[src/rtl/pingpong_tx_if.sv]
// rtl/pingpong_tx_if.sv - producer and drain signal bundle for pingpong_tx
//
// Fill side  : wr_en, wa[2:0], di[63:0], be[7:0], commit, len[2:0] -> DUT;
//              wr_ready, ovf_err <- DUT
// Drain side : dout[63:0], dout_valid, dout_last <- DUT; dout_ready -> DUT
// master = producer/consumer environment, slave = pingpong_tx.
interface pingpong_tx_if;
  logic        wr_en;
  logic [2:0]  wa;
  logic [63:0] di;
  logic [7:0]  be;
  logic        commit;
  logic [2:0]  len;
  logic        wr_ready;
  logic [63:0] dout;
  logic        dout_valid;
  logic        dout_last;
  logic        dout_ready;
  logic        ovf_err;

  modport master (
    output wr_en, wa, di, be, commit, len, dout_ready,
    input  wr_ready, dout, dout_valid, dout_last, ovf_err
  );

  modport slave (
    input  wr_en, wa, di, be, commit, len, dout_ready,
    output wr_ready, dout, dout_valid, dout_last, ovf_err
  );
endinterface

[src/rtl/pingpong_tx.sv]
// rtl/pingpong_tx.sv - outbound two-bank (ping-pong) 8 x 64-bit transmit buffer
//
// Ports:
//   clk   : system clock, rising edge
//   rst_n : asynchronous active-low reset
//   bus   : pingpong_tx_if.slave
//           fill  - byte-enabled writes into the current fill bank, commit
//                   hands it to the drain side with its last word index
//           drain - streams committed banks word by word (valid/ready),
//                   dout_last on the bank's last word
//           ovf_err is sticky once a write/commit hits a busy fill bank
module pingpong_tx (
  input  logic          clk,
  input  logic          rst_n,
  pingpong_tx_if.slave  bus
);

  typedef enum logic [1:0] {
    ST_IDLE  = 2'd0,
    ST_FETCH = 2'd1,
    ST_SEND  = 2'd2
  } state_t;

  state_t           state_q, state_d;
  logic [1:0]       full_q, full_d;
  logic [1:0][2:0]  len_q, len_d;
  logic             fill_sel_q, fill_sel_d;
  logic             drain_sel_q, drain_sel_d;
  logic [2:0]       rd_addr_q, rd_addr_d;
  logic [63:0]      dout_q, dout_d;
  logic             dout_valid_q, dout_valid_d;
  logic             dout_last_q, dout_last_d;
  logic             ovf_err_q, ovf_err_d;

  // Storage is not reset; content after reset is whatever was left behind.
  logic [63:0]      mem_q [2][8];

  logic             wr_ready;
  logic             wr_acc;

  assign wr_ready = ~full_q[fill_sel_q];
  assign wr_acc   = bus.wr_en & wr_ready;

  always_comb begin
    state_d      = state_q;
    full_d       = full_q;
    len_d        = len_q;
    fill_sel_d   = fill_sel_q;
    drain_sel_d  = drain_sel_q;
    rd_addr_d    = rd_addr_q;
    dout_d       = dout_q;
    dout_valid_d = dout_valid_q;
    dout_last_d  = dout_last_q;
    ovf_err_d    = ovf_err_q;

    if ((bus.wr_en | bus.commit) & ~wr_ready) begin
      ovf_err_d = 1'b1;
    end

    if (bus.commit & wr_ready) begin
      full_d[fill_sel_q] = 1'b1;
      len_d[fill_sel_q]  = bus.len;
      fill_sel_d         = ~fill_sel_q;
    end

    // A release never targets the bank being committed: commit needs the
    // fill bank empty, release needs the drain bank full.
    unique case (state_q)
      ST_IDLE: begin
        dout_valid_d = 1'b0;
        if (full_q[drain_sel_q]) begin
          rd_addr_d = 3'd0;
          state_d   = ST_FETCH;
        end
      end
      ST_FETCH: begin
        dout_d       = mem_q[drain_sel_q][rd_addr_q];
        dout_last_d  = (rd_addr_q == len_q[drain_sel_q]);
        dout_valid_d = 1'b1;
        state_d      = ST_SEND;
      end
      ST_SEND: begin
        if (bus.dout_ready) begin
          dout_valid_d = 1'b0;
          if (dout_last_q) begin
            full_d[drain_sel_q] = 1'b0;
            drain_sel_d         = ~drain_sel_q;
            state_d             = ST_IDLE;
          end else begin
            rd_addr_d = rd_addr_q + 3'd1;
            state_d   = ST_FETCH;
          end
        end
      end
      default: state_d = ST_IDLE;
    endcase
  end

  always_ff @(posedge clk or negedge rst_n) begin
    if (!rst_n) begin
      state_q      <= ST_IDLE;
      full_q       <= 2'b00;
      len_q        <= '0;
      fill_sel_q   <= 1'b0;
      drain_sel_q  <= 1'b0;
      rd_addr_q    <= 3'd0;
      dout_q       <= 64'd0;
      dout_valid_q <= 1'b0;
      dout_last_q  <= 1'b0;
      ovf_err_q    <= 1'b0;
    end else begin
      state_q      <= state_d;
      full_q       <= full_d;
      len_q        <= len_d;
      fill_sel_q   <= fill_sel_d;
      drain_sel_q  <= drain_sel_d;
      rd_addr_q    <= rd_addr_d;
      dout_q       <= dout_d;
      dout_valid_q <= dout_valid_d;
      dout_last_q  <= dout_last_d;
      ovf_err_q    <= ovf_err_d;
    end
  end

  // A write in the commit cycle still targets the pre-commit fill_sel_q,
  // so it lands in the bank being committed.
  always_ff @(posedge clk) begin
    if (wr_acc) begin
      for (int i = 0; i < 8; i++) begin
        if (bus.be[i]) begin
          mem_q[fill_sel_q][bus.wa][8*i +: 8] <= bus.di[8*i +: 8];
        end
      end
    end
  end

  assign bus.wr_ready   = wr_ready;
  assign bus.dout       = dout_q;
  assign bus.dout_valid = dout_valid_q;
  assign bus.dout_last  = dout_last_q;
  assign bus.ovf_err    = ovf_err_q;

endmodule

[src/flat_wrapper.sv]
// flat-port wrapper written by rule: the top's interface ports become plain ports
module pingpong_tx_flat 
  (clk, rst_n, bus_wr_en, bus_wa, bus_di, bus_be, bus_commit, bus_len, bus_dout_ready, bus_wr_ready, bus_dout, bus_dout_valid, bus_dout_last, bus_ovf_err);
  pingpong_tx_if bus_i ();
  input  logic clk;
  input  logic rst_n;
  input wire logic [$bits(bus_i.wr_en)-1:0] bus_wr_en;
  input wire logic [$bits(bus_i.wa)-1:0] bus_wa;
  input wire logic [$bits(bus_i.di)-1:0] bus_di;
  input wire logic [$bits(bus_i.be)-1:0] bus_be;
  input wire logic [$bits(bus_i.commit)-1:0] bus_commit;
  input wire logic [$bits(bus_i.len)-1:0] bus_len;
  input wire logic [$bits(bus_i.dout_ready)-1:0] bus_dout_ready;
  output wire logic [$bits(bus_i.wr_ready)-1:0] bus_wr_ready;
  output wire logic [$bits(bus_i.dout)-1:0] bus_dout;
  output wire logic [$bits(bus_i.dout_valid)-1:0] bus_dout_valid;
  output wire logic [$bits(bus_i.dout_last)-1:0] bus_dout_last;
  output wire logic [$bits(bus_i.ovf_err)-1:0] bus_ovf_err;
  assign bus_i.wr_en = bus_wr_en;
  assign bus_i.wa = bus_wa;
  assign bus_i.di = bus_di;
  assign bus_i.be = bus_be;
  assign bus_i.commit = bus_commit;
  assign bus_i.len = bus_len;
  assign bus_i.dout_ready = bus_dout_ready;
  assign bus_wr_ready = bus_i.wr_ready;
  assign bus_dout = bus_i.dout;
  assign bus_dout_valid = bus_i.dout_valid;
  assign bus_dout_last = bus_i.dout_last;
  assign bus_ovf_err = bus_i.ovf_err;
  pingpong_tx u_core (.clk(clk), .rst_n(rst_n), .bus(bus_i));
endmodule
[config.mk]
export PLATFORM = ihp-sg13g2
export DESIGN_NAME = pingpong_tx_flat
export DESIGN_NICKNAME = d
export VERILOG_FILES = /design/src/rtl/pingpong_tx_if.sv /design/src/rtl/pingpong_tx.sv /design/src/flat_wrapper.sv
export SDC_FILE = /design/constraint.sdc
export NUM_CORES = 1
export LEC_CHECK = 0
export ABC_AREA = 1
export ABC_CLOCK_PERIOD_IN_PS = 1220
export BUFFER_PORTS_ARGS = -buffer_cell sg13g2_buf_2
export CORE_MARGIN = 25
export CORE_UTILIZATION = 35
export DETAILED_ROUTE_END_ITERATION = 6
export GPL_ROUTABILITY_DRIVEN = 0
export GPL_TIMING_DRIVEN = 0
export PLACE_DENSITY_LB_ADDON = 0.12
export SYNTH_ARGS = -nofsm -noshare
export SYNTH_HDL_FRONTEND = slang
export SYNTH_SLANG_ARGS = --single-unit
[constraint.sdc]
create_clock -name clk -period 1.22 [get_ports clk]
set_clock_uncertainty 0.1 [all_clocks]
set_input_delay 0.244 -clock clk [delete_from_list [all_inputs] [get_ports clk]]
set_output_delay 0.244 -clock clk [all_outputs]
set_load 0.01 [all_outputs]
[ihp-sg13g2_excerpts/config.mk]
# From ihp-sg13g2/config.mk (excerpt)
# The design's config.mk overrides what is set with ?=.
export DONT_USE_CELLS += \
sg13g2_lgcp_1 \
sg13g2_sighold \
sg13g2_slgcp_1 \
sg13g2_dfrbp_2
export CORE_MARGIN ?= 17.5
export PLACE_DENSITY ?= 0.65
export MIN_ROUTING_LAYER    ?= Metal2
export MAX_ROUTING_LAYER    ?= Metal5
[ihp-sg13g2_excerpts/tech.lef]
# From ihp-sg13g2/lef/sg13g2_tech.lef (excerpt)
LAYER Metal2
  TYPE ROUTING ;
  DIRECTION VERTICAL ;
  PITCH 0.48 ;
  WIDTH 0.20 ;
END Metal2
LAYER Metal3
  TYPE ROUTING ;
  DIRECTION HORIZONTAL ;
  PITCH 0.42 ;
  WIDTH 0.20 ;
END Metal3
LAYER Metal4
  TYPE ROUTING ;
  DIRECTION VERTICAL ;
  PITCH 0.48 ;
  WIDTH 0.20 ;
END Metal4
LAYER Metal5
  TYPE ROUTING ;
  DIRECTION HORIZONTAL ;
  PITCH 0.42 ;
  WIDTH 0.20 ;
END Metal5
# From ihp-sg13g2/lef/sg13g2_stdcell.lef (excerpt)
SITE CoreSite
  CLASS CORE ;
  SIZE 0.48 BY 3.78 ;
END CoreSite
[ihp-sg13g2_excerpts/setRC.tcl]
# From ihp-sg13g2/setRC.tcl (excerpt)
# kohm/um and pF/um, for estimates until the routed wires are extracted.
set_layer_rc -layer Metal2 -resistance 2.53519E-03 -capacitance 1.69121E-04
set_layer_rc -layer Metal3 -resistance 1.54329E-03 -capacitance 1.82832E-04
set_layer_rc -layer Metal4 -resistance 6.31424E-04 -capacitance 1.66454E-04
set_layer_rc -layer Metal5 -resistance 6.84051E-04 -capacitance 8.57431E-05
set_wire_rc -signal -resistance 2.07259E-03 -capacitance 1.73072E-04
set_wire_rc -clock -resistance 2.48603E-03 -capacitance 1.44812E-04
[ihp-sg13g2_excerpts/cells.lib]
/* Excerpt of the cell library that the flow read, with its values unchanged. Cells: for some kinds
   of gate, the type with the most total area after synthesis (run 1). It also covers part of the
   worst setup path after synthesis (run 1). Some of that path's arcs have their delay table, in
   full. Where several tables fit an arc's edges, the slowest sets its delay; tables that set no
   delay on this path are left out. Everything else is left out. */
/* ihp-sg13g2/lib/sg13g2_stdcell_typ_1p20V_25C.lib */
library (sg13g2_stdcell_typ_1p20V_25C) {
  delay_model : table_lookup;
  capacitive_load_unit (1,pf);
  leakage_power_unit : "1pW";
  time_unit : "1ns";
  voltage_unit : "1V";
  nom_temperature : 25;
  nom_voltage : 1.2;
  operating_conditions (sg13g2_stdcell_typ_1p20V_25C) {
    process : 1;
    temperature : 25;
    voltage : 1.2;
  }
  lu_table_template (TIMING_DELAY_7x7ds1) {
    variable_1 : input_net_transition;
    variable_2 : total_output_net_capacitance;
  }
  cell (sg13g2_a21oi_2) {
    area : 14.5152;
    pin (Y) {
      direction : "output";
      function : "!((A1*A2)+B1)";
      max_capacitance : 0.6;
      timing () {
        related_pin : "B1";
        timing_sense : negative_unate;
        timing_type : combinational;
        when : "(A1 * !A2)";
        cell_fall (TIMING_DELAY_7x7ds1) {
          index_1 ("0.0186, 0.0966, 0.174, 0.3294, 0.6408, 1.263, 2.5074");
          index_2 ("0.001, 0.0468, 0.078, 0.1296, 0.216, 0.36, 0.6");
          values ( \
            "0.0200406, 0.0739098, 0.108519, 0.165749, 0.261548, 0.421173, 0.687107", \
            "0.0394624, 0.119988, 0.157618, 0.216028, 0.3119, 0.471491, 0.737727", \
            "0.0497939, 0.154382, 0.198627, 0.262377, 0.360806, 0.520725, 0.786384", \
            "0.0622819, 0.205823, 0.262563, 0.340039, 0.450943, 0.616969, 0.883554", \
            "0.0789811, 0.281389, 0.358929, 0.461097, 0.599113, 0.792207, 1.0768", \
            "0.099006, 0.385669, 0.496649, 0.637281, 0.824483, 1.07112, 1.41148", \
            "0.121856, 0.518817, 0.680443, 0.886036, 1.14591, 1.48727, 1.9311" \
          );
        }
      }
    }
    pin (A1) {
      direction : "input";
      capacitance : 0.00581304;
    }
    pin (A2) {
      direction : "input";
      capacitance : 0.00608028;
    }
    pin (B1) {
      direction : "input";
      capacitance : 0.00564011;
    }
  }
  cell (sg13g2_buf_8) {
    area : 23.5872;
    cell_leakage_power : 692.69;
    pin (X) {
      direction : "output";
      function : "A";
      max_capacitance : 2.4;
      timing () {
        related_pin : "A";
        timing_sense : positive_unate;
        timing_type : combinational;
        cell_fall (TIMING_DELAY_7x7ds1) {
          index_1 ("0.0186, 0.0966, 0.174, 0.3294, 0.6408, 1.263, 2.5074");
          index_2 ("0.001, 0.1872, 0.312, 0.5184, 0.864, 1.44, 2.4");
          values ( \
            "0.0630408, 0.128584, 0.164302, 0.222447, 0.319423, 0.480942, 0.749679", \
            "0.100198, 0.166951, 0.202729, 0.260967, 0.357986, 0.519298, 0.787991", \
            "0.124937, 0.193854, 0.229647, 0.287936, 0.384826, 0.546217, 0.814808", \
            "0.160674, 0.234479, 0.270332, 0.328381, 0.425315, 0.58644, 0.855168", \
            "0.209615, 0.292884, 0.329405, 0.386781, 0.483137, 0.643491, 0.912004", \
            "0.270826, 0.368124, 0.405768, 0.465241, 0.5607, 0.720198, 0.98756", \
            "0.347584, 0.465706, 0.509064, 0.569767, 0.666411, 0.82741, 1.09411" \
          );
        }
      }
    }
    pin (A) {
      direction : "input";
      capacitance : 0.00856578;
    }
  }
  cell (sg13g2_dfrbpq_1) {
    area : 48.9888;
    cell_leakage_power : 510.516;
    pin (Q) {
      direction : "output";
      function : "IQ";
      max_capacitance : 0.3;
    }
    pin (CLK) {
      direction : "input";
      capacitance : 0.00276968;
    }
    pin (D) {
      direction : "input";
      capacitance : 0.00141962;
    }
    pin (RESET_B) {
      direction : "input";
      capacitance : 0.00508666;
    }
    ff (IQ,IQN) {
      clear : "RESET_B'";
      clocked_on : "CLK";
      next_state : "D";
    }
  }
  cell (sg13g2_nand2_2) {
    area : 10.8864;
    cell_leakage_power : 160.595;
    pin (Y) {
      direction : "output";
      function : "!(A*B)";
      max_capacitance : 0.6;
    }
    pin (A) {
      direction : "input";
      capacitance : 0.00559162;
    }
    pin (B) {
      direction : "input";
      capacitance : 0.00571313;
    }
  }
  cell (sg13g2_nor2_1) {
    area : 7.2576;
    cell_leakage_power : 82.9235;
    pin (Y) {
      direction : "output";
      function : "!(A+B)";
      max_capacitance : 0.3;
    }
    pin (A) {
      direction : "input";
      capacitance : 0.00304068;
    }
    pin (B) {
      direction : "input";
      capacitance : 0.00291906;
    }
  }
}
# Yosys cells after proc, flatten, opt, wreduce, memory -nomap -nowiden

Memories as Yosys holds them, arrays and structs flattened.
Cells that the tools add are included.
W data, S select, Z words.

Multiplexer cells: 3654
$lt $le $gt $ge: 7
Reductions and logical operators: 10
Bitwise gates (word level): 3596
Add/sub/neg operators: 1
Equality and inequality tests: 6

Operators with widths:

| operator             | count |
|---|---|
| $mux W512            | 8 |
| $mux W1              | 3608 |
| $or A1 B1 Y1         | 3585 |
| $demux W64 S3        | 8 |
| $bmux W64 S3         | 1 |
| $mux W64             | 3 |
| $mux W56             | 1 |
| $mux W48             | 1 |
| $mux W40             | 1 |
| $mux W32             | 1 |
| $mux W24             | 1 |
| $mux W3              | 6 |
| $mux W16             | 1 |
| $mux W2              | 6 |
| $ge A4 B4 Y1 const B | 2 |
| $mux W8              | 1 |
| $not A3 Y4           | 2 |
| $bwmux W6            | 1 |
| $pmux W2 S3          | 1 |
| $pmux W3 S2          | 1 |
| $lt A1 B2 Y1 const B | 2 |
| $lt A4 B1 Y1 const B | 1 |
| $ne A2 B2 Y1 const B | 2 |
| $reduce_and A2 Y1    | 2 |
| 20 further kinds     | 28 |

Register bits: 82
RAM bits: 1024
Memories kept: 1

Memories:

| memory       | depth | bits a word | read ports | clocked after Yosys merged registers in | wr ports | RTL line          | RTL |
|---|---|---|---|---|---|---|---|
| u_core.mem_q | 2     | 512         | 1          | 0                                       | 1        | pingpong_tx.sv:36 | `logic [63:0] mem_q [2][8];` |

# Logic depth before layout (Yosys ltp)

Gate-level depths: netlist (run 1).

Depth in word-level cells: 13
Mapped depth: 13
Depth with buffers taken out: 9

# Worst setup path before layout (run 1)

No wires, ideal clock.

Kind: reg-to-reg
Start: reg u_core.fill_sel_q
End: mem u_core.mem_q[1][135] in the netlist's numbering
Arrival time: 1.041 ns
Setup slack: -0.040 ns
Buffers on the path: 5
Cell stages (with the launch flop): 14
Setup time: 0.118 ns
Path through: dfrbpq_1 buf_16 nor2_2 a21oi_2 nor2b_2 buf_8 nand2_2 buf_8 nor2_2 buf_8 nand2_2 buf_8 nand2_2 nand2_2

Longest elaborated chain between the ends: 13

Ends and longest elaborated chain:

| element                                    | RTL line           | RTL |
|---|---|---|
| start: declaration                         | pingpong_tx.sv:27  | `logic fill_sel_q, fill_sel_d;` |
| start signal: assignment                   | pingpong_tx.sv:115 | `fill_sel_q <= fill_sel_d;` |
| $mux W1 (implied by the code) (2 in a row) | pingpong_tx.sv:41  | `assign wr_ready = ~full_q[fill_sel_q];` |
| $not A1 Y1                                 | pingpong_tx.sv:41  |  |
| $and A1 B1 Y1                              | pingpong_tx.sv:42  | `assign wr_acc = bus.wr_en & wr_ready;` |
| $mux W1                                    | pingpong_tx.sv:128 | `if (wr_acc) begin` |
| $mux W512 (implied by the code)            | pingpong_tx.sv:131 | `mem_q[fill_sel_q][bus.wa][8*i +: 8] <= bus.di[8*i +: 8];` |
| $or A1 B1 Y1 (no line) (7 in a row)        | n/a                |  |
| end: declaration                           | pingpong_tx.sv:36  |  |

Several ways; a longest one is shown, not always the timed one. The select of a mux whose other input is x is not followed.

# Worst setup path in the final report (run 1)

Start: reg u_core.fill_sel_q
End: mem u_core.mem_q[0][491] in the netlist's numbering

The elaborated chain is that of the path after synthesis.

# Cells and area after synthesis (run 1), for the excerpt's cell types

Instances and area:

| cell             | count | area of all instances (um^2) |
|---|---|---|
| dfrbpq_1         | 1106  | 54181.6 |
| nand2_2          | 2184  | 23775.9 |
| buf_8            | 236   | 5566.6 |
| nor2_1           | 588   | 4267.5 |
| a21oi_2          | 1     | 14.5 |
| other types (21) | 3414  | 32689.9 |
| total            | 7529  | 120496.0 |

# Worst setup path after synthesis (run 1), arc by arc

No wires, ideal clock.

Kind: reg-to-reg
Clock arrival at the launching flip-flop: 0.0000 ns

Arc by arc:

| cell     | timing arc | transitions | input slew (ns) | output load (pF) | cell delay (ns) |
|---|---|---|---|---|---|
| dfrbpq_1 | CLK->Q     | rise->fall  | 0.0000          | 0.0168           | 0.1839 |
| buf_16   | A->X       | fall->fall  | 0.0597          | 0.0816           | 0.0971 |
| nor2_2   | A->Y       | fall->rise  | 0.0323          | 0.0087           | 0.0669 |
| a21oi_2  | B1->Y      | rise->fall  | 0.0577          | 0.0114           | 0.0451 |
| nor2b_2  | A->Y       | fall->rise  | 0.0553          | 0.0087           | 0.0645 |
| buf_8    | A->X       | rise->rise  | 0.0599          | 0.0455           | 0.0934 |
| nand2_2  | A->Y       | rise->fall  | 0.0375          | 0.0084           | 0.0500 |
| buf_8    | A->X       | fall->fall  | 0.0406          | 0.0437           | 0.0886 |
| nor2_2   | B->Y       | fall->rise  | 0.0324          | 0.0087           | 0.0590 |
| buf_8    | A->X       | rise->rise  | 0.0559          | 0.0462           | 0.0918 |
| nand2_2  | A->Y       | rise->fall  | 0.0377          | 0.0084           | 0.0500 |
| buf_8    | A->X       | fall->fall  | 0.0407          | 0.0440           | 0.0888 |
| nand2_2  | A->Y       | fall->rise  | 0.0325          | 0.0057           | 0.0310 |
| nand2_2  | A->Y       | rise->fall  | 0.0282          | 0.0014           | 0.0313 |

Arrival time: 1.0414 ns
Required time: 1.0017 ns
Setup slack: -0.0397 ns

==> impl_metrics.tcl, run 1 <==
set metrics [dict create \
    status "finished, violations left" \
    violations "fanout limit, setup timing" \
    path_class "register to register" \
    grt_max_degree 17 \
    synth.top_cells.by_area "dfrbpq_1 45%, nand2_2 20%, nand3_1 9.7%" \
    grt_pass1_vias 57288 \
    setup_violations 1111 \
    rsz0062_at_grt "yes" \
    grt_overflow 0 \
    row_count 154 \
    netlist_area_mm2 0.120 \
    cts_buffer_depth 4 \
    start_util 0.353 \
    synthCells 7529 \
    setup_slack_ns -0.639 \
    antenna_found_initial 13 \
    drt_iter0_markers 4467 \
    cts.sinks 1106 \
    cts_made_buffers 188 \
    whs_path_depth 4 \
    fmax_ghz 0.538 \
    io_buffer_count 83 \
    wl_per_cell_um 45.3 \
    hold_viol 0 \
    reg2reg_slack_ns -0.64 \
    swShare 0.325 \
    tightest_slew_ns 0.738 \
    slew_headroom 0.706 \
    clock_latency_ns 0.45 \
    synth-main-ff-cell "dfrbpq_1" \
    end_kind "register" \
    r2r-start "u_core.fill_sel_q$_DFFE_PN0P_" \
    core-area_mm2 0.341 \
    grt_pass1_wl_um 578000 \
    yosysMostFrequentCell "nand2_2" \
    via_count 58190 \
    syn_avg_cell_area_um2 16.0 \
    dr.pass1.iters 7 \
    pwr-share-comb 0.372 \
    p_leak_nw 12800 \
    antenna_left 0 \
    num_io_pins 151 \
    r2r_cells 17 \
    holdCritStartpoint "bus_di[8]" \
    n_fill_cell 20358 \
    h-tree-depth 5 \
    drive_gt1_frac 0.401 \
    p_switching_mw 53.1 \
    die-area_mm2 0.405 \
    drv_cap 0 \
    tapCellCount 0 \
    yosysWarnings 1 \
    hpwlAfterDp_um 335000 \
    synth.largest_area_cell "dfrbpq_1" \
    timing.rr.end "u_core.mem_q[0][491]$_DFFE_PP_" \
    power.density_mw_per_mm2 1040 \
    cts_tree "done" \
    worstSetupStartpointType "register" \
    via_per_inst 5.99 \
    cp.required_ns 1.44 \
    drt-total-wl_um 440000 \
    whs_endpoint "u_core.mem_q[1][72]$_DFFE_PP_" \
    clock_tree.root_cell "buf_16" \
    die_w_um 637 \
    vdd_drop_max_mv 83.1 \
    syn_to_final_growth_pct 29.7 \
    finalMaxSlewViolations 0 \
    worstPathArrival_ns 2.08 \
    grt_usage 0.136 \
    clk_pin_slew_ns 0.03 \
    p_int_mw 110 \
    holdWs_ns 0.0769 \
    layout.nets 9770 \
    drc 0 \
    clkPwrFrac 0.226 \
    yosysSeqAreaShare 0.450 \
    ys_ff_latch 1106 \
    cp-startpoint "u_core.fill_sel_q$_DFFE_PN0P_" \
    synth_common_cells "2184 x nand2_2, 1291 x nand3_1, 1106 x dfrbpq_1, 743 x nand2_1, 588 x nor2_1" \
    final_util 0.458 \
    yosysTopAreaCellShare 0.450 \
    total_power_mw 163 \
    seqPwrFrac 0.402 \
    die_y_um 637 \
    hp-class "input port to register" \
    fin_crit_sh 1.52 \
    fanout_violations 3 \
    worst-path-max-fanout 8 \
    ys_types 26 \
    period_needed_ns 1.86 \
]
-- final cells by class --
type                       instances  area, um2  share of cell area
antenna                           13       70.8            0.000453
buffer                           730      15500              0.0995
clock buffer                     200       9070              0.0580
inverter                          88        519             0.00332
multi-input combinational       5580      53400               0.342
sequential                      1106      54200               0.347
tie                             1024       7430              0.0476
timing repair buffer             969      16000               0.103
-- layout by cell type, fill, tap and decap left out, types with 38 or more instances in the layout --
cell,count
dfrbpq_1,1103
nand2_2,2245
a21oi_1,143
nor2_1,535
nand3_1,1291
buf_8,402
nand2_1,682
buf_2,391
nor2b_1,38
nand2b_1,293
inv_1,82
nor3_1,86
nor3_2,42
dlygate4sd3_1,119
a21oi_2,54
buf_16,458
buf_1,384
buf_4,145
nor2_2,119
tiehi,1024
-- per-layer routing --
layer,track usage,up-vias,wire [um],share of wire
Metal1,-,28158,-,-
Metal2,0.310,28165,215000,0.49
Metal3,0.233,1808,206000,0.47
Metal4,0.00820,59,19300,0.044
Metal5,0.000141,-,627,0.0014
-- power groups by stage --
stage	Clock [mW]	Sequential, mW	Combinational, mW
after floorplan	0	65.2	25.2
after global placement	0	65.8	44.1
after detailed placement	0	66.0	49.2
after CTS	36.7	65.6	57.0
after global routing	38.2	66.2	64.5
final	36.9	65.7	60.7
-- metrics by stage --
stage	TNS (ns)	area (um2)	worst slack [ns]	instances
floorplan	-16.63	128000	-0.0166	8552
global placement	-644.03	129000	-1.14	8635
detailed placement	-1298.34	132000	-1.78	9148
CTS	-656.52	152000	-0.706	9579
global route	-695.58	156000	-0.773	9705
finish	-522.89	156000	-0.639	9710
-- worst max path at each step --
| stage | cells past startpoint | to | slack [ns] |
|---|---|---|---|
| 2_1_floorplan | 13 | u_core.mem_q[1][135]$_DFFE_PP_ | -0.02 |
| 3_3_place_gp | 1 | u_core.bus.dout[16]$_DFFE_PN0P_ | -1.14 |
| 3_5_place_dp | 10 | u_core.mem_q[0][337]$_DFFE_PP_ | -1.78 |
| 4_1_cts | 15 | u_core.mem_q[0][1]$_DFFE_PP_ | -0.71 |
| 5_1_grt | 16 | u_core.mem_q[1][107]$_DFFE_PP_ | -0.77 |
| 6_report | 17 | u_core.mem_q[0][491]$_DFFE_PP_ | -0.64 |
-- what timing repair did --
| action | in CTS | in global routing |
|---|---|---|
| endpoints found under the hold margin | 315 | 0 |
| hold buffers | 119 | 0 |
| setup endpoints to repair | 1197 | 1193 |
| setup buffers | 124 | 140 |
| resized for setup | 1078 | 506 |
| pin swaps | 184 | 300 |
-- flip-flops by register name (all words and copies together), names as in the netlist, 2 cells and up --
| register | flops |
|---|---|
| u_core.bus.dout | 64 |
| u_core.full_q | 2 |
| u_core.rd_addr_q | 3 |
| u_core.state_q | 2 |
| u_core.mem_q | 1024 |
| u_core.len_q | 6 |
-- logic make-up after synthesis --
| group | after synthesis | synth area share |
|---|---|---|
| AO/OA/AOI/OAI | 213 | 0.0161 |
| XOR/XNOR | 5 | 0.000602 |
| buffers and inverters | 842 | 0.116 |
| flip-flops | 1106 | 0.450 |
| other | 1 | 0.0000602 |
| AND/OR/NAND/NOR | 5362 | 0.418 |
-- critical path, cell delays in order, from the launching register on --
cell,delay (ns)
dfrbpq_2,0.20
buf_16,0.09
nor2_2,0.06
a21oi_2,0.07
nor2b_2,0.11
buf_16,0.11
buf_1,0.09
buf_8,0.07
nand2_2,0.05
buf_8,0.10
buf_4,0.10
nor2_2,0.06
buf_8,0.09
buf_8,0.08
buf_16,0.07
buf_4,0.10
nand3_1,0.09
nand2_2,0.06
Note: power is estimated with default switching activity, not from simulation.
==> run 2: changes to the inputs <==
--- a/config.mk
+++ b/config.mk
@@ -14,6 +14,7 @@
 export GPL_ROUTABILITY_DRIVEN = 0
 export GPL_TIMING_DRIVEN = 0
 export PLACE_DENSITY_LB_ADDON = 0.12
+export REMOVE_ABC_BUFFERS = 1
 export SYNTH_ARGS = -nofsm -noshare
 export SYNTH_HDL_FRONTEND = slang
 export SYNTH_SLANG_ARGS = --single-unit
==> constraint.sdc (replaced) <==
create_clock -name clk -period 1.22 [get_ports clk]
set_clock_uncertainty 0.1 [all_clocks]
set_input_delay 0.122 -clock clk [delete_from_list [all_inputs] [get_ports clk]]
set_output_delay 0.122 -clock clk [all_outputs]
set_load 0.01 [all_outputs]
==> run 2 against run 1 <==
The flow still finishes with violations (fanout limit, setup timing); power fell by 11%; combinational power fell by 30%; clock power shrank 1%; highest routed layer unchanged; die area stayed put; sequential share of layout area increased by 2.3 points; register-to-register slack got worse by 0.05 ns; via count shrank 8.6%; wire length decreased by 29%; final cell count is 0.91% lower.
==> impl_metrics.tcl, run 2 (same netlist as run 1, synthesis figures left out) <==
set metrics [dict create \
    antenna_left 0 \
    slowest_delay_ns 0.20 \
    cp.required_ns 1.44 \
    hp-class "input port to register" \
    largest-register "u_core.mem_q" \
    largest_reg_flops 1024 \
    fin_crit_sh 1.56 \
    finalMaxSlewViolations 0 \
    grt_pass1_vias 54424 \
    cts_tree "done" \
    wl_metal3_um 142000 \
    h-tree-depth 5 \
    stdcell_count 9622 \
    cts_made_buffers 188 \
    cts.sinks 1106 \
    post-place-ws_ns -3.12 \
    metal4_length_um 5030 \
    p_leak_nw 13100 \
    drt-total-wl_um 312000 \
    drive_gt1_frac 0.373 \
    io_buffer_count 150 \
    syn_to_final_growth_pct 21.7 \
    total_power_mw 145 \
    n_fill_cell 21049 \
    whs_path_depth 7 \
    dp.cells 8749 \
    die-area_mm2 0.405 \
    drt_iter0_markers 2456 \
    grt_overflow 0 \
    violations "fanout limit, setup timing" \
    crit_path_cell_trace "buf_16 -> buf_16 -> buf_16 -> buf_16 -> nor2_2 -> a21oi_2 -> nor2b_2 -> buf_16 -> buf_16 -> nand2_2 -> buf_8 -> buf_8 -> nor2_2 -> buf_8 -> nand2_2 -> buf_8 -> nand2_2 -> nand2_2" \
    clock_tree.root_cell "buf_16" \
    status "finished, violations left" \
    path_class "register to register" \
    drc 0 \
    cp_common_cell "buf_16" \
    wl_metal2_um 165000 \
    via_per_inst 5.52 \
    worst-path-max-fanout 8 \
    period_needed_ns 1.91 \
    grt_max_degree 17 \
    num_io_pins 151 \
    final_common_cell "nand2_2" \
    tightest_slew_ns 0.749 \
    fmax_ghz 0.524 \
    tns_ns -634.31 \
    rsz0062_at_grt "yes" \
    layout_common_cells "2215 x nand2_2, 1291 x nand3_1, 1101 x dfrbpq_1" \
    seq_area_mm2 0.0542 \
    tapCellCount 0 \
    crit_slowest_cell "dfrbpq_2" \
    setup_slack_ns -0.687 \
    vdd_drop_max_mv 52.6 \
    row_count 154 \
    hpwlAfterDp_um 225000 \
    grt_usage 0.0968 \
    start_util 0.353 \
    grt_pass1_wl_um 444000 \
    antenna_found_initial 6 \
    fanout_violations 2 \
    holdWs_ns 0.135 \
    r2r_cells 18 \
    hold_viol 0 \
    setup_violations 1150 \
    dr.pass1.iters 5 \
    core-area_mm2 0.341 \
    cts_buffer_depth 4 \
    layout.nets 9690 \
    multi_input_area_mm2 0.0530 \
    end_kind "register" \
    via_count 53161 \
    drv_cap 0 \
    slew_headroom 0.701 \
    clk_pin_slew_ns 0.02 \
    die_y_um 637 \
    wl_per_cell_um 32.4 \
    die_w_um 637 \
    worstSetupStartpointType "register" \
    power.density_mw_per_mm2 986 \
    clock_latency_ns 0.45 \
    worstPathArrival_ns 2.13 \
]
==> run 2: changes by cell type in the layout (fill, tap and decap cells not counted), moves of 18 or more <==
cell and delta:
dlygate4sd3_1 -38, a21oi_2 -29, nor2b_1 +18, buf_1 +172
buf_16 -187, buf_2 +20, a21oi_1 +29, nor2b_2 -18
buf_4 +52, buf_8 -99, nand2_1 +30, nand2_2 -30
==> run 2: layout make-up <==
class,instances,area share
Sequential cell,1106,0.370
Multi-Input combinational cell,5580,0.362
Timing Repair Buffer,1619,0.152
Clock buffer,200,0.0619
Tie cell,1024,0.0507
Inverter,88,0.00373
Antenna cell,5,0.000186
==> run 2: worst max-delay path: cells and delay by family (launching register included) <==
family	cells	cell delay, ns
AO/OA/AOI/OAI	1	0.04
buffers and inverters	10	0.92
flip-flops	1	0.20
AND/OR/NAND/NOR	7	0.49
==> run 2: where the power goes <==
part	internal (mW)	total [mW]	switching (mW)
clock	23.9	36.4	12.5
combinational	17.7	42.6	24.9
sequential	61.9	65.5	3.57
==> run 2: routing by layer <==
| metal | GRT usage | vias up | share of wire |
|---|---|---|---|
| Metal3 | 0.163 | 693 | 0.46 |
| Metal5 | 0 | - | 0.00031 |
| Metal4 | 0.000524 | 18 | 0.016 |
| Metal1 | - | 27883 | - |
| Metal2 | 0.230 | 24567 | 0.53 |
==> run 2: timing repair <==
| item | CTS | global route |
|---|---|---|
| hold buffers | 80 | 1 |
| endpoints found under the hold margin | 979 | 36 |
| setup endpoints to repair | 1163 | 1163 |
| setup buffers | 460 | 157 |
| pin swaps | 112 | 124 |
| gates resized for setup | 846 | 532 |
==> run 2: worst paths after layout <==
path | to | slack (ns) | start
hold reg to reg | u_core.mem_q[1][472]$_DFFE_PP_ | 0.18 | u_core.mem_q[1][472]$_DFFE_PP_
hold / removal | u_core.mem_q[0][19]$_DFFE_PP_ | 0.13 | bus_wa[0]
setup / recovery | u_core.mem_q[0][227]$_DFFE_PP_ | -0.69 | u_core.fill_sel_q$_DFFE_PN0P_
max in group asynchronous | u_core.bus.dout_valid$_DFFE_PN0P_ | -0.33 | rst_n
min in group asynchronous | u_core.bus.ovf_err$_DFFE_PN0P_ | 0.49 | rst_n
setup reg to reg | u_core.mem_q[0][227]$_DFFE_PP_ | -0.69 | u_core.fill_sel_q$_DFFE_PN0P_
==> run 2: per-stage QoR <==
stage | utilization | area, um2
global route | 0.430 | 147000
floorplan | - | 114000
finish | 0.430 | 147000
detailed placement | 0.357 | 122000
global placement | 0.339 | 116000
CTS | 0.415 | 142000
==> run 3: changes to the inputs <==
==> constraint.sdc (replaced) <==
create_clock -name clk -period 1.22 [get_ports clk]
set_clock_uncertainty 0.1 [all_clocks]
set_input_delay 0.061 -clock clk [delete_from_list [all_inputs] [get_ports clk]]
set_output_delay 0.061 -clock clk [all_outputs]
set_load 0.01 [all_outputs]
==> run 3 against run 2 <==
The run still ends with fanout limit, setup timing unresolved; highest routed layer unchanged; critical path type unchanged; fmax decreased by 2.2%; critical endpoint unchanged; final cell count increased by 0.10%; global-route usage about the same; core utilization about the same.
==> impl_metrics.tcl, run 3 (same netlist as run 1, synthesis figures left out) <==
set metrics [dict create \
    status "finished, violations left" \
    violations "fanout limit, setup timing" \
    antenna_left 0 \
    path_class "register to register" \
    hpwlAfterDp_um 225000 \
    total_power_mw 144 \
    layout.nets 9703 \
    grt_max_degree 17 \
    fmax_ghz 0.513 \
    n_fill_cell 21066 \
    largest_reg_flops 1024 \
    vdd_drop_max_mv 40.9 \
    cts.sinks 1106 \
    drc 0 \
    worstPathArrival_ns 2.17 \
    via_count 53009 \
    clock_tree.root_cell "buf_16" \
    worst-path-max-fanout 8 \
    clk_pin_slew_ns 0.03 \
    layout_common_cells "2201 x nand2_2, 1291 x nand3_1, 1101 x dfrbpq_1" \
    core-area_mm2 0.341 \
    hp-class "input port to register" \
    whs_endpoint "u_core.mem_q[1][457]$_DFFE_PP_" \
    wl_metal2_um 165000 \
    largest-register "u_core.mem_q" \
    setup_slack_ns -0.729 \
    drt_iter0_markers 2440 \
    die-area_mm2 0.405 \
    io_buffer_count 150 \
    drive_gt1_frac 0.367 \
    timing.rr.end "u_core.mem_q[0][227]$_DFFE_PP_" \
    fanout_violations 1 \
    cts_buffer_depth 4 \
    fin_crit_sh 1.60 \
    dr.pass1.iters 5 \
    holdCritStartpoint "bus_be[1]" \
    h-tree-depth 5 \
    clock_latency_ns 0.44 \
    row_count 154 \
    rsz0062_at_grt "yes" \
    die_y_um 637 \
    power.density_mw_per_mm2 982 \
    slew_headroom 0.572 \
    num_io_pins 151 \
    cts_made_buffers 188 \
    reg2reg_slack_ns -0.73 \
    wl_per_cell_um 32.4 \
    end_kind "register" \
    worstSetupStartpointType "register" \
    r2r_cells 19 \
    tightest_slew_ns 1.07 \
    metal4_length_um 5080 \
    grt_overflow 0 \
    grt_usage 0.0967 \
    final_common_cell "nand2_2" \
    tapCellCount 0 \
    cts_tree "done" \
    setup_violations 1148 \
    drt-total-wl_um 312000 \
    start_util 0.353 \
    via_per_inst 5.50 \
    grt_pass1_wl_um 444000 \
    wl_metal3_um 142000 \
    die_w_um 637 \
    drv_cap 0 \
    antenna_found_initial 7 \
    post-place-ws_ns -3.12 \
    p_leak_nw 13100 \
    period_needed_ns 1.95 \
    syn_to_final_growth_pct 21.6 \
    cp.required_ns 1.44 \
    whs_path_depth 7 \
    grt_pass1_vias 54322 \
    finalMaxSlewViolations 0 \
    hold_viol 0 \
    r2r-start "u_core.fill_sel_q$_DFFE_PN0P_" \
]
-- run 3: cell types whose count changed in the layout (fill, tap and decap cells not counted), sizes merged --
cell         change
antennanp        -3
buf              +5
dlygate4sd3      +8
-- run 3: timing repair --
action                                  4_1_cts  5_1_grt
pin swaps                                    97       99
endpoints found under the hold margin      1003      112
endpoints found under the setup margin     1157     1156
hold buffers                                 87        2
setup buffers                               407      208
resized for setup                           740      578
-- run 3: worst max-delay path by stage --
stage / cells past startpoint / startpoint / slack [ns] / endpoint
detailed placement: 13 / u_core.fill_sel_q$_DFFE_PN0P_ / -3.12 / u_core.mem_q[1][498]$_DFFE_PP_
floorplan: 4 / u_core.fill_sel_q$_DFFE_PN0P_ / -21.77 / u_core.mem_q[0][0]$_DFFE_PP_
CTS: 18 / u_core.fill_sel_q$_DFFE_PN0P_ / -0.74 / u_core.mem_q[0][143]$_DFFE_PP_
global placement: 4 / u_core.fill_sel_q$_DFFE_PN0P_ / -58.40 / u_core.mem_q[0][502]$_DFFE_PP_
finish: 19 / u_core.fill_sel_q$_DFFE_PN0P_ / -0.73 / u_core.mem_q[0][227]$_DFFE_PP_
global route: 18 / u_core.fill_sel_q$_DFFE_PN0P_ / -0.85 / u_core.mem_q[1][345]$_DFFE_PP_
-- run 3: critical path, cell delays in order, from the launching register on --
cell	delay, ns
dfrbpq_2	0.20
buf_16	0.08
buf_16	0.07
buf_16	0.07
buf_16	0.07
nor2_2	0.06
a21oi_2	0.05
nor2b_2	0.10
buf_16	0.12
buf_8	0.08
buf_16	0.07
nand2_2	0.06
buf_8	0.10
buf_2	0.08
nor2_2	0.12
buf_8	0.12
nand2_2	0.08
buf_8	0.11
nand2_2	0.03
nand2_2	0.03
-- run 3: where the power goes --
part | internal, mW | total, mW | switching [mW]
clock | 23.9 | 36.4 | 12.5
sequential | 61.9 | 65.5 | 3.54
combinational | 17.3 | 42.0 | 24.7
-- run 3: final cells by class --
class | instances | area (um2) | area share
antenna | 2 | 10.9 | 0.0000743
sequential | 1106 | 54200 | 0.370
clock buffer | 200 | 9070 | 0.0619
tie | 1024 | 7430 | 0.0507
inverter | 88 | 568 | 0.00388
multi-input combinational | 5580 | 52800 | 0.361
timing repair buffer | 1632 | 22400 | 0.153
-- run 3: metal layers --
| layer | GRT usage | part of all wire |
|---|---|---|
| Metal5 | 0 | 0.00012 |
| Metal2 | 0.229 | 0.53 |
| Metal3 | 0.163 | 0.46 |
| Metal4 | 0.000595 | 0.016 |
-- run 3: metrics by stage --
step | area, um2 | hold WS, ns | std cells | util | TNS (ns)
floorplan | 114000 | 0.0444 | 7798 | - | -
global placement | 116000 | 0.125 | 7948 | 0.339 | -
detailed placement | 122000 | 0.126 | 8749 | 0.357 | -3146.37
CTS | 141000 | -0.189 | 9426 | 0.412 | -734.03
global route | 146000 | -0.127 | 9630 | 0.429 | -833.12
finish | 146000 | 0.00826 | 9632 | 0.429 | -672.36
